==> config.mk <==
export PLATFORM = asap7
export DESIGN_NAME = seg7_message_sequencer
export DESIGN_NICKNAME = d
export VERILOG_FILES = /design/src/rtl/seg7_message_sequencer.sv
export SDC_FILE = /design/constraint.sdc
export NUM_CORES = 1
export LEC_CHECK = 0
export ABC_AREA = 1
export BUFFER_PORTS_ARGS = -buffer_cell BUFx2_ASAP7_75t_R
export CAP_MARGIN = 40
export CORE_MARGIN = 1
export CORE_UTILIZATION = 54
export CORNER = TC
export DETAILED_ROUTE_END_ITERATION = 7
export PLACE_DENSITY_LB_ADDON = 0.1
export SETUP_SLACK_MARGIN = 2.0
export SYNTH_ARGS = -nofsm -noshare
export SYNTH_HDL_FRONTEND = slang
export SYNTH_SLANG_ARGS = --single-unit
==> constraint.sdc <==
# times in ps, capacitances in fF
create_clock -name clk_50MHz -period 310 [get_ports clk_50MHz]
set_input_delay 15.5 -clock clk_50MHz [delete_from_list [all_inputs] [get_ports clk_50MHz]]
set_output_delay 15.5 -clock clk_50MHz [all_outputs]
set_load 2 [all_outputs]
==> src/rtl/seg7_message_sequencer.sv <==
// Message sequencer feeding seg7_control: steps a 4-entry character ROM on a ms-based dwell
// timer (AUTO) or holds it (HOLD), with debounced next/pause push buttons.
module seg7_message_sequencer #(
  parameter int TICK_DIV     = 50_000,
  parameter int DWELL_TICKS  = 1000,
  parameter int DEBOUNCE_CYC = 500_000
) (
  input  logic        clk_50MHz,
  input  logic        reset_button,
  input  logic        btn_next,
  input  logic        btn_pause,
  output logic [15:0] bcd,
  output logic [1:0]  msg_index,
  output logic        msg_strobe,
  output logic        paused
);

  localparam int TW = $clog2(TICK_DIV);
  localparam int DW = $clog2(DWELL_TICKS + 1);
  localparam int CW = $clog2(DEBOUNCE_CYC + 1);

  typedef enum logic {AUTO = 1'b0, HOLD = 1'b1} state_t;

  state_t              state_q, state_d;
  logic [TW-1:0]       tick_cnt_q, tick_cnt_d;
  logic [DW-1:0]       dwell_q, dwell_d;
  logic [1:0]          msg_index_q, msg_index_d;
  logic [15:0]         bcd_q, bcd_d;
  logic                msg_strobe_q, msg_strobe_d;
  logic [1:0]          sync1_q, sync1_d;
  logic [1:0]          sync2_q, sync2_d;
  logic [1:0]          db_q, db_d;
  logic [1:0][CW-1:0]  deb_cnt_q, deb_cnt_d;

  logic [1:0] press;
  logic       ms_tick;
  logic       expire;
  logic       step;

  function automatic logic [15:0] rom_word(input logic [1:0] idx);
    logic [15:0] w;
    case (idx)
      2'd0:    w = 16'h0231;
      2'd1:    w = 16'h055F;
      2'd2:    w = 16'h443F;
      default: w = 16'h4444;
    endcase
    return w;
  endfunction

  // Bit 0 is btn_next, bit 1 is btn_pause; an accepted rising level yields a one-cycle press.
  always_comb begin
    sync1_d   = {btn_pause, btn_next};
    sync2_d   = sync1_q;
    db_d      = db_q;
    deb_cnt_d = '0;
    press     = '0;
    for (int i = 0; i < 2; i++) begin
      if (sync2_q[i] != db_q[i]) begin
        if (deb_cnt_q[i] == CW'(DEBOUNCE_CYC - 1)) begin
          db_d[i]  = sync2_q[i];
          press[i] = sync2_q[i];
        end else begin
          deb_cnt_d[i] = deb_cnt_q[i] + 1'b1;
        end
      end
    end
  end

  always_comb begin
    ms_tick    = (tick_cnt_q == TW'(TICK_DIV - 1));
    tick_cnt_d = ms_tick ? '0 : tick_cnt_q + 1'b1;
    expire     = (state_q == AUTO) && ms_tick && (dwell_q == DW'(DWELL_TICKS - 1));

    dwell_d = dwell_q;
    if ((state_q == AUTO) && ms_tick) begin
      dwell_d = expire ? '0 : dwell_q + 1'b1;
    end
    // A next press restarts the dwell even when it coincides with expiry: still one step.
    if (press[0]) begin
      dwell_d = '0;
    end

    step = expire | press[0];

    state_d = state_q;
    if (press[1]) begin
      state_d = (state_q == AUTO) ? HOLD : AUTO;
    end

    msg_index_d  = msg_index_q + {1'b0, step};
    bcd_d        = rom_word(msg_index_d);
    msg_strobe_d = step;
  end

  always_ff @(posedge clk_50MHz) begin
    if (reset_button) begin
      state_q      <= AUTO;
      tick_cnt_q   <= '0;
      dwell_q      <= '0;
      msg_index_q  <= 2'd0;
      bcd_q        <= 16'h0231;
      msg_strobe_q <= 1'b0;
      sync1_q      <= '0;
      sync2_q      <= '0;
      db_q         <= '0;
      deb_cnt_q    <= '0;
    end else begin
      state_q      <= state_d;
      tick_cnt_q   <= tick_cnt_d;
      dwell_q      <= dwell_d;
      msg_index_q  <= msg_index_d;
      bcd_q        <= bcd_d;
      msg_strobe_q <= msg_strobe_d;
      sync1_q      <= sync1_d;
      sync2_q      <= sync2_d;
      db_q         <= db_d;
      deb_cnt_q    <= deb_cnt_d;
    end
  end

  assign bcd        = bcd_q;
  assign msg_index  = msg_index_q;
  assign msg_strobe = msg_strobe_q;
  assign paused     = (state_q == HOLD);

endmodule

======== After elaboration in Yosys (flattened, before gate mapping) ========
Cells that the tools add are included.
storage, ports and cells
  output and inout port bits .............. 20
  ROM bits ................................ 0
  memories ................................ 0
  input bits .............................. 4
  RAM bits ................................ 0
  bits in registers ....................... 90
  bits in latches ......................... 0
  logic and storage cells ................. 45
cells by class
  shifts and indexed selects .............. 0
  bitwise operators ....................... 4
  multiplexer cells ....................... 7
  reduce and logical (&&, ||, !) cells .... 9
  multiply operators ...................... 0
  add/subtract/negate cells ............... 5
  equal/unequal tests ..................... 8
  div/mod/pow operators ................... 0
  $lt $le $gt $ge ......................... 0
operators with widths
  kind                                                                   number
  15-bit case mux with 3 select lines                                    1
  19-bit by 1-bit adder with 19-bit output, second input constant        2
  19-bit equality test, second input constant                            2
  16-bit by 1-bit adder with 16-bit output, second input constant        1
  16-bit equality test, second input constant                            1
  10-bit by 1-bit adder with 10-bit output, second input constant        1
  10-bit equality test, second input constant                            1
  10-bit two-way mux                                                     1
  3-bit OR reduction                                                     2
  1-bit two-way mux                                                      5
  2-bit AND reduction                                                    2
  2-bit OR reduction                                                     2
  1-bit NOT                                                              3
  2-bit by 1-bit adder with 2-bit output                                 1
  2-bit by 1-bit equality test with 1-bit output, second input constant  1
  2-bit equality test, second input constant                             1
  1-bit logical AND                                                      2
  2-bit zero test                                                        1
  1-bit != test                                                          2
  1-bit bitwise OR                                                       1

======== Longest topological paths before layout ========
Gate-level depths: netlist of run 1.
  depth after elaboration ................. 7
  gate-level depth with buffers ........... 11
  mapped depth without buffers ............ 10

======== Worst setup path after synthesis of run 1 ========
Ideal clock, no wire load.
  path type ............................... register to register
  from .................................... register deb_cnt_q[7] (netlist bit)
  to ...................................... register deb_cnt_q[13] (netlist bit)
  cell stages (with the launch flop) ...... 10
  slack ................................... 38.5 ps
  setup time .............................. 17.7 ps
  data required time ...................... 292.3 ps
  data arrival time ....................... 253.9 ps
  period minus slack after synthesis ...... 271.5 ps
  buffers on the path ..................... 1
  path through ............................ DFFHQNx1 -> NAND2x1 -> NOR2x2 -> NAND2x2 -> NOR3x2 -> INVx2 -> AND2x4 -> BUFx6f -> OA21x2 -> OA21x2
on the way
  longest elaborated chain between the ends .. 2
  elaborated cells between the ends (all ways) .. 3
  classes of those cells .................. add/sub: 1; eq/ne: 1; reduce/logical: 1
ends and longest elaborated chain
  element                                                                                           line  RTL
  start, declared                                                                                   33    logic [1:0][CW-1:0] deb_cnt_q, deb_cnt_d;
  start signal, assigned                                                                            118   deb_cnt_q <= deb_cnt_d;
  parallel branches: the longest is 2 deep, another holds 19-bit by 1-bit adder with 19-bit output  -
Parallel ways; which one is timed is not known.
A chain may end at the register's enable or synchronous reset.

======== Worst setup path in the final report of run 1 ========
  from .................................... register deb_cnt_q[13] (netlist bit)
  to ...................................... register deb_cnt_q[8] (netlist bit)
on the way
  longest elaborated chain between the ends .. 2
ends and longest elaborated chain
  element                       line  RTL
  19-bit equality test          60    if (deb_cnt_q[i] == CW'(DEBOUNCE_CYC - 1)) begin
  3-bit OR reduction (no line)  -
No other way between the ends.

==> results of run 1 <==
final cells by class:
type,instances,area share [%]
clock buffer,13,2.82
timing repair buffer,47,5.06
tie,5,0.298
inverter,90,5.76
clock inverter,3,0.417
multi-input combinational,339,50.6
sequential,80,31.8
tap,82,3.26
per-layer routing:
layer | wire length (µm) | GRT usage (%) | up-vias
M1 | - | - | 1737
M2 | 422 | 16.6 | 2149
M3 | 463 | 14.4 | 89
M4 | 46 | 3.07 | 16
M5 | 14 | 1.55 | 0
M6 | 0 | 0 | 0
M7 | 0 | 0 | -
where the power goes:
group / leakage (nW) / switching (mW) / internal (mW)
registers: 17.5 / 0.00166 / 0.305
clock network: 3.27 / 0.115 / 0.139
logic: 43.8 / 0.0100 / 0.00595
total: 64.6 / 0.126 / 0.450
state kept, by name (all words and copies together) (netlist names):
| signal | count |
|---|---|
| bcd | 7 |
| db_q | 2 |
| deb_cnt_q | 38 |
| dwell_q | 10 |
| msg_index | 1 |
| msg_strobe | 1 |
| paused | 1 |
| sync1_q | 2 |
| sync2_q | 2 |
| tick_cnt_q | 16 |
stage by stage:
stage	instance area [µm²]	power [mW]	setup slack, ps	hold slack [ps]	std cells
finish	73.4	0.576	16.6	16.3	659
global route	73.4	0.591	5.58	12.8	659
detailed placement	70.4	0.334	15.5	39.5	634
CTS	73.4	0.580	15.1	13.2	659
global placement	70.4	0.334	18.1	39.5	634
floorplan	67.3	0.334	38.5	22.5	538
cells by family (layout without fill, tap and decap cells):
group	after synthesis	in the layout	share of synthesized area, %
buffers and inverters	114	153	9.86
DFF	80	80	34.7
and+or+nand+nor	275	275	44.0
xor gates and xnor gates	7	7	1.67
AOI/OAI and AO/OA	57	57	9.62
other	1	5	0.0651
worst min-delay path, delay by kind of cell:
| family | cells | cell delay [ps] |
|---|---|---|
| AOI/OAI and AO/OA | 1 | 13 |
| buffers and inverters | 3 | 58 |
| and+or+nand+nor | 1 | 9 |
synth_stat cells:
master | n | share of area, %
AND4x1 | 8 | 1.2
NAND2x2 | 10 | 2.2
BUFx3 | 4 | 0.52
AND2x4 | 2 | 0.43
NAND2x1 | 62 | 8.1
AO21x1 | 7 | 0.91
NOR2x2 | 9 | 2.0
AOI21x1 | 17 | 3.0
NAND3x2 | 5 | 2.2
BUFx2 | 12 | 1.3
BUFx6f | 8 | 1.7
AOI211x1 | 3 | 0.78
OR2x2 | 2 | 0.26
DFFHQNx1 | 80 | 35
OA21x2 | 11 | 1.7
XOR2x2 | 7 | 1.7
AND3x1 | 42 | 5.5
INVx3 | 1 | 0.11
NOR2x1 | 64 | 8.3
NOR3x1 | 14 | 3.3
AND2x2 | 18 | 2.3
NOR3x2 | 3 | 1.3
AND3x4 | 1 | 0.30
INVx2 | 18 | 1.6
NAND3x1 | 18 | 4.3
INVx1 | 71 | 4.6
OR3x1 | 11 | 1.4
OAI21x1 | 19 | 3.3
OR4x1 | 6 | 0.91
TIELOx1 | 1 | 0.065
final timing paths:
path / end / slack (ps)
min reg2reg: sync2_q[1]$_SDFF_PP0_ / 50
min: bcd[9]$_SDFF_PP1_ / 16
max: deb_cnt_q[8]$_SDFF_PP0_ / 17
max reg2reg: deb_cnt_q[8]$_SDFF_PP0_ / 17
timing repair:
| action | CTS | global route |
|---|---|---|
| setup buffers | 0 | 0 |
| hold endpoints to repair | 7 | 0 |
| hold buffers | 9 | 0 |
==> flow_summary_export.csv, run 1 <==
group,metric,value,unit
placement,portBuffers,18,
synth,netlist_area,67.1,µm²
sta,timing.setup.tns,0,ps
floorplan,core,123,µm²
cells_and_area,fillCellCount,686,
critical_path,arrival,347,ps
critical_path,cp-start-kind,"register",
critical_path,crit_top_cell,"INVx2",
cells_and_area,ff_latch_area,23.3,µm²
synth,avgSynthCellArea,0.126,µm²
drt,vias,3991,
min_path,hp-start,"reset_button",
clock_tree,clk_pin_slew,26,ps
critical_path,critPathBufInv,3,
critical_path,max_stage_delay,71,ps
critical_path,crit_cells,10,
cells_and_area,final_util,59.6,%
critical_path,crit_type,"register to register",
cells_and_area,multi_input_area,37.1,µm²
clock_tree,clkLatencyLatePin,65,ps
power_and_ir_drop,irDropWorstVdd,7820,µV
sta,relSlewSlack,71.5,%
run,maxCapViolCount,0,
synth,synth.distinct_cells,30,
clock_tree,cts-buffers-inserted,9,
status,status,"completed",
clock_tree,cts.path.max_buffers,2,
sta,fin_crit_sh,94.7,%
sta,finalSetupViolCount,0,
critical_path,crit_required,363,ps
sta,hold_violations,0,
critical_path,cpLargestDelayFamily,"simple AND/OR/NAND/NOR gates",
cells_and_area,area_delta_synth_final,9.34,%
synth,yosys_warnings,1,
critical_path,cp-startpoint,"deb_cnt_q[13]$_SDFF_PP0_",
drt,avgViaCountPerCell,6.06,
floorplan,initial_core_util,54.5,%
clock_tree,cts_sinks,80,
cells_and_area,drive_gt1_share,26.0,%
cells_and_area,nNetsFinal,576,
clock_tree,clock-root-buffer,"BUFx4",
clock_tree,ctsResizeCount,0,
floorplan,die_w,13.2,µm
drt,drtAntennaViolNets,0,
sta,finClkSkew,4.47,ps
critical_path,reg2reg_depth,10,
global_routing,overflow,0,
clock_tree,cts_tree,"done",
sta,min_period,293,ps
synth,synth_seq_cells,80,
power_and_ir_drop,p_leak,64.6,nW
global_routing,grt_max_degree,15,
synth,synth.yosys.seq_area_share,34.7,%
floorplan,die_y,13.2,µm
floorplan,ios,24,
min_path,hold_depth,5,
critical_path,cp-end-kind,"register",
cells_and_area,antennaDiodeCount,0,
drt,drt-initial-drc-count,56,
global_routing,first_global_vias,3934,
placement,place.gp.congestion,0.508,
cells_and_area,layout_common_cells,"80 x DFFHQNx1, 71 x INVx1, 64 x NOR2x1",
min_path,hold_class,"primary input to register",
clock_tree,h-tree-depth,3,
global_routing,grt.total_usage,7.30,%
floorplan,num_rows,41,
global_routing,grt_pass1_wl,1.69,mm
critical_path,cpMaxStageDelayCell,"DFFHQNx1",
sta,tightest_slew,91.3,ps
sta,drv_slew,0,
sta,fmax,3.41,GHz
drt,route.detailed.drc,0,
placement,dpl.hpwl,754,µm
critical_path,path_cells,"INVx2 -> NAND2x1 -> NOR2x1 -> NAND2x1 -> NOR3x2 -> INVx2 -> AND2x4 -> INVx2 -> AO21x1 -> NOR2x1",
drt,firstDrtPassIters,2,
drt,wl,947,µm
sta,rsz0062_at_grt,"no",
drt,avgRoutedWirePerCell,1.44,µm
cells_and_area,layout_commonest_cell,"DFFHQNx1",
synth,synthCells,534,
floorplan,dieArea,173,µm²
power_and_ir_drop,cellPowerDensity,7840,nW/µm²
critical_path,reg2reg_from,"deb_cnt_q[13]$_SDFF_PP0_",
critical_path,crit_fanout,11,
Note: power is estimated with default switching activity, not from simulation.
==> inputs of run 2 (changes only) <==
--- a/config.mk
+++ b/config.mk
@@ -5,7 +5,6 @@
 export SDC_FILE = /design/constraint.sdc
 export NUM_CORES = 1
 export LEC_CHECK = 0
-export ABC_AREA = 1
 export BUFFER_PORTS_ARGS = -buffer_cell BUFx2_ASAP7_75t_R
 export CAP_MARGIN = 40
 export CORE_MARGIN = 1
==> flow_summary_export.csv, run 2 <==
group,metric,value,unit
floorplan,die_w,12.0,µm
critical_path,worstReg2RegEnd,"deb_cnt_q[18]$_SDFF_PP0_",
min_path,hold_class,"primary input to register",
critical_path,reg2reg_depth,6,
global_routing,grt_max_degree,19,
cells_and_area,fin_cells,542,
critical_path,arrival,357,ps
power_and_ir_drop,p_leak,60.2,nW
clock_tree,cts_tree,"done",
critical_path,reg2reg_from,"deb_cnt_q[4]$_SDFF_PP0_",
drt,drtAntennaViolNets,0,
sta,rsz0062_at_grt,"yes",
sta,fin_crit_sh,97.4,%
cells_and_area,final_util,63.8,%
drt,drt-initial-drc-count,38,
drt,firstDrtPassIters,4,
sta,finClkSkew,7.08,ps
critical_path,cp-startpoint,"deb_cnt_q[4]$_SDFF_PP0_",
critical_path,cpLargestDelayFamily,"simple AND/OR/NAND/NOR gates",
critical_path,endpoint,"deb_cnt_q[18]$_SDFF_PP0_",
synth,synth.yosys.seq_area_share,43.4,%
power_and_ir_drop,switchingPower,118,µW
clock_tree,cts-buffers-inserted,9,
synth,yosysTopAreaCell,"DFFHQNx1",
sta,drv_slew,0,
sta,tightest_slew,99.2,ps
global_routing,first_global_vias,3390,
placement,placedInstanceArea,58.6,µm²
drt,avgViaCountPerCell,6.50,
critical_path,cpMaxStageDelayCell,"DFFHQNx1",
critical_path,crit_top_cell,"OR5x1",
floorplan,ios,24,
synth,synth.distinct_cells,25,
placement,dpl.cell_count,514,
placement,portBuffers,18,
drt,route.detailed.drc,0,
placement,place.gp.congestion,0.511,
synth,avgSynthCellArea,0.132,µm²
status,status,"completed",
synth,ys_async_sr_fraction,0,%
floorplan,core,96.6,µm²
sta,fmax,3.31,GHz
clock_tree,cts_sinks,80,
floorplan,num_rows,36,
sta,min_period,302,ps
critical_path,cp-end-kind,"register",
synth,synthTopCellsByArea,"DFFHQNx1 43%, AND3x1 8.0%, NAND2x1 6.2%",
synth,ys.flop_type,"DFFHQNx1",
cells_and_area,antennaDiodeCount,0,
drt,vias,3525,
clock_tree,clkLatencyLatePin,69,ps
cells_and_area,regMostFlops,"deb_cnt_q",
floorplan,initial_core_util,55.7,%
synth,synthCells,409,
synth,yosys.area.top_type_share,43.4,%
power_and_ir_drop,p_clk_share,41.7,%
floorplan,dieArea,144,µm²
power_and_ir_drop,irDropWorstVdd,7770,µV
critical_path,crit_cells,6,
critical_path,max_stage_delay,64,ps
cells_and_area,layout_commonest_cell,"DFFHQNx1",
synth,yosys_warnings,1,
critical_path,critPathBufInv,1,
critical_path,crit_type,"register to register",
critical_path,r2r_slack,8,ps
cells_and_area,design_area,61.6,µm²
sta,worst_hold_slack,9.06,ps
critical_path,crit_required,365,ps
clock_tree,cts.path.max_buffers,2,
critical_path,cp-start-kind,"register",
critical_path,path_cells,"OR5x1 -> OR4x1 -> OR5x1 -> BUFx3 -> NOR3x1 -> OA21x2",
synth,synth_common_cells,"80 x DFFHQNx1, 49 x AND3x1, 38 x INVx1, 38 x NAND2x1, 28 x AND2x2",
run,maxCapViolCount,0,
sta,finalSetupViolCount,0,
cells_and_area,largest_reg_flops,38,
cells_and_area,area_delta_synth_final,14.5,%
power_and_ir_drop,switching_share,21.3,%
cells_and_area,drive_gt1_share,31.7,%
cells_and_area,layout_common_cells,"80 x DFFHQNx1, 49 x AND3x1, 38 x INVx1, 38 x NAND2x1, 37 x BUFx2",
critical_path,crit_fanout,6,
clock_tree,clock-root-buffer,"BUFx2",
global_routing,overflow,0,
clock_tree,ctsResizeCount,0,
floorplan,die_y,12.0,µm
cells_and_area,nNetsFinal,469,
global_routing,grt_pass1_wl,1.45,mm
clock_tree,h-tree-depth,3,
synth,netlist_area,53.8,µm²
sta,relSlewSlack,69.0,%
clock_tree,clk_pin_slew,40,ps
power_and_ir_drop,pwr-share-seq,55.4,%
cells_and_area,reg.largest.list,"deb_cnt_q (38), tick_cnt_q (16), dwell_q (10)",
drt,avgRoutedWirePerCell,1.54,µm
synth,yosysMostFrequentCell,"DFFHQNx1",
power_and_ir_drop,power.internal,435,µW
global_routing,grt.total_usage,7.51,%
sta,hold_violations,0,
drt,wl,832,µm
placement,dpl.hpwl,605,µm
synth,synth_seq_cells,80,
power_and_ir_drop,comb_power_share,3.0,%
power_and_ir_drop,cellPowerDensity,8960,nW/µm²
## run 2: cell type report
| class | instances | area, µm² |
|---|---|---|
| Sequential cell | 80 | 23.3 |
| Clock inverter | 1 | 0.102 |
| Fill cell | 538 | 35.0 |
| Clock buffer | 15 | 2.04 |
| Multi-Input combinational cell | 270 | 27.2 |
| Inverter | 38 | 1.66 |
| Timing Repair Buffer | 61 | 4.94 |
| Tap cell | 72 | 2.10 |
| Tie cell | 5 | 0.219 |
## run 2: worst min-delay path by stage
stage,start,endpoint,slack (ps),cells past startpoint
finish,btn_next,sync1_q[0]$_SDFF_PP0_,9,5
global route,btn_next,sync1_q[0]$_SDFF_PP0_,2,5
CTS,btn_pause,sync1_q[1]$_SDFF_PP0_,5,5
detailed placement,btn_pause,sync1_q[1]$_SDFF_PP0_,38,2
global placement,btn_next,sync1_q[0]$_SDFF_PP0_,38,2
floorplan,btn_next,sync1_q[0]$_SDFF_PP0_,22,1
## run 2: metal layers
layer / vias to the layer above / global-route usage, % / routed length (µm)
M3: 126 / 15.2 / 419
M4: 30 / 2.63 / 42
M7: - / 0 / 0
M2: 1858 / 16.0 / 343
M1: 1509 / - / -
M5: 2 / 2.81 / 25
M6: 0 / 0 / 0
## run 2: timing repair
action                                  in CTS  in global routing
endpoints found under the setup margin       0                  2
hold buffers                                 9                  0
hold endpoints to repair                    11                  0
setup buffers                                0                  3
## run 2: worst min-delay path, cell delays in order
cell	delay [ps]
BUFx2	15
BUFx2	17
BUFx2	17
AND2x2	17
BUFx2	17
## run 2: stage by stage
step                      power [mW]  setup slack (ps)  setup TNS [ps]
after global routing           0.565           -0.0794         -0.0794
after detailed placement       0.334              11.7               0
final                          0.552              8.02               0
after floorplan                0.332             -3.66           -3.66
after CTS                      0.556              6.33               0
after global placement         0.334              14.6               0
## run 2: power by group through the flow
stage	Sequential [mW]	Clock [mW]	Combinational [mW]
after global routing	0.306	0.242	0.0172
final	0.306	0.230	0.0163
after CTS	0.306	0.233	0.0162
after global placement	0.320	0	0.0141
after floorplan	0.321	0	0.0116
after detailed placement	0.320	0	0.0142
## run 2: cell families (layout without fill, tap and decap cells)
logic type	after synthesis	after routing	share of synthesized area, %
xor gates and xnor gates	18	18	5.37
DFF	80	80	43.4
other	1	5	0.0813
buffers and inverters	58	115	5.96
and+or+nand+nor	223	223	39.3
AOI/OAI and AO/OA	29	29	5.91
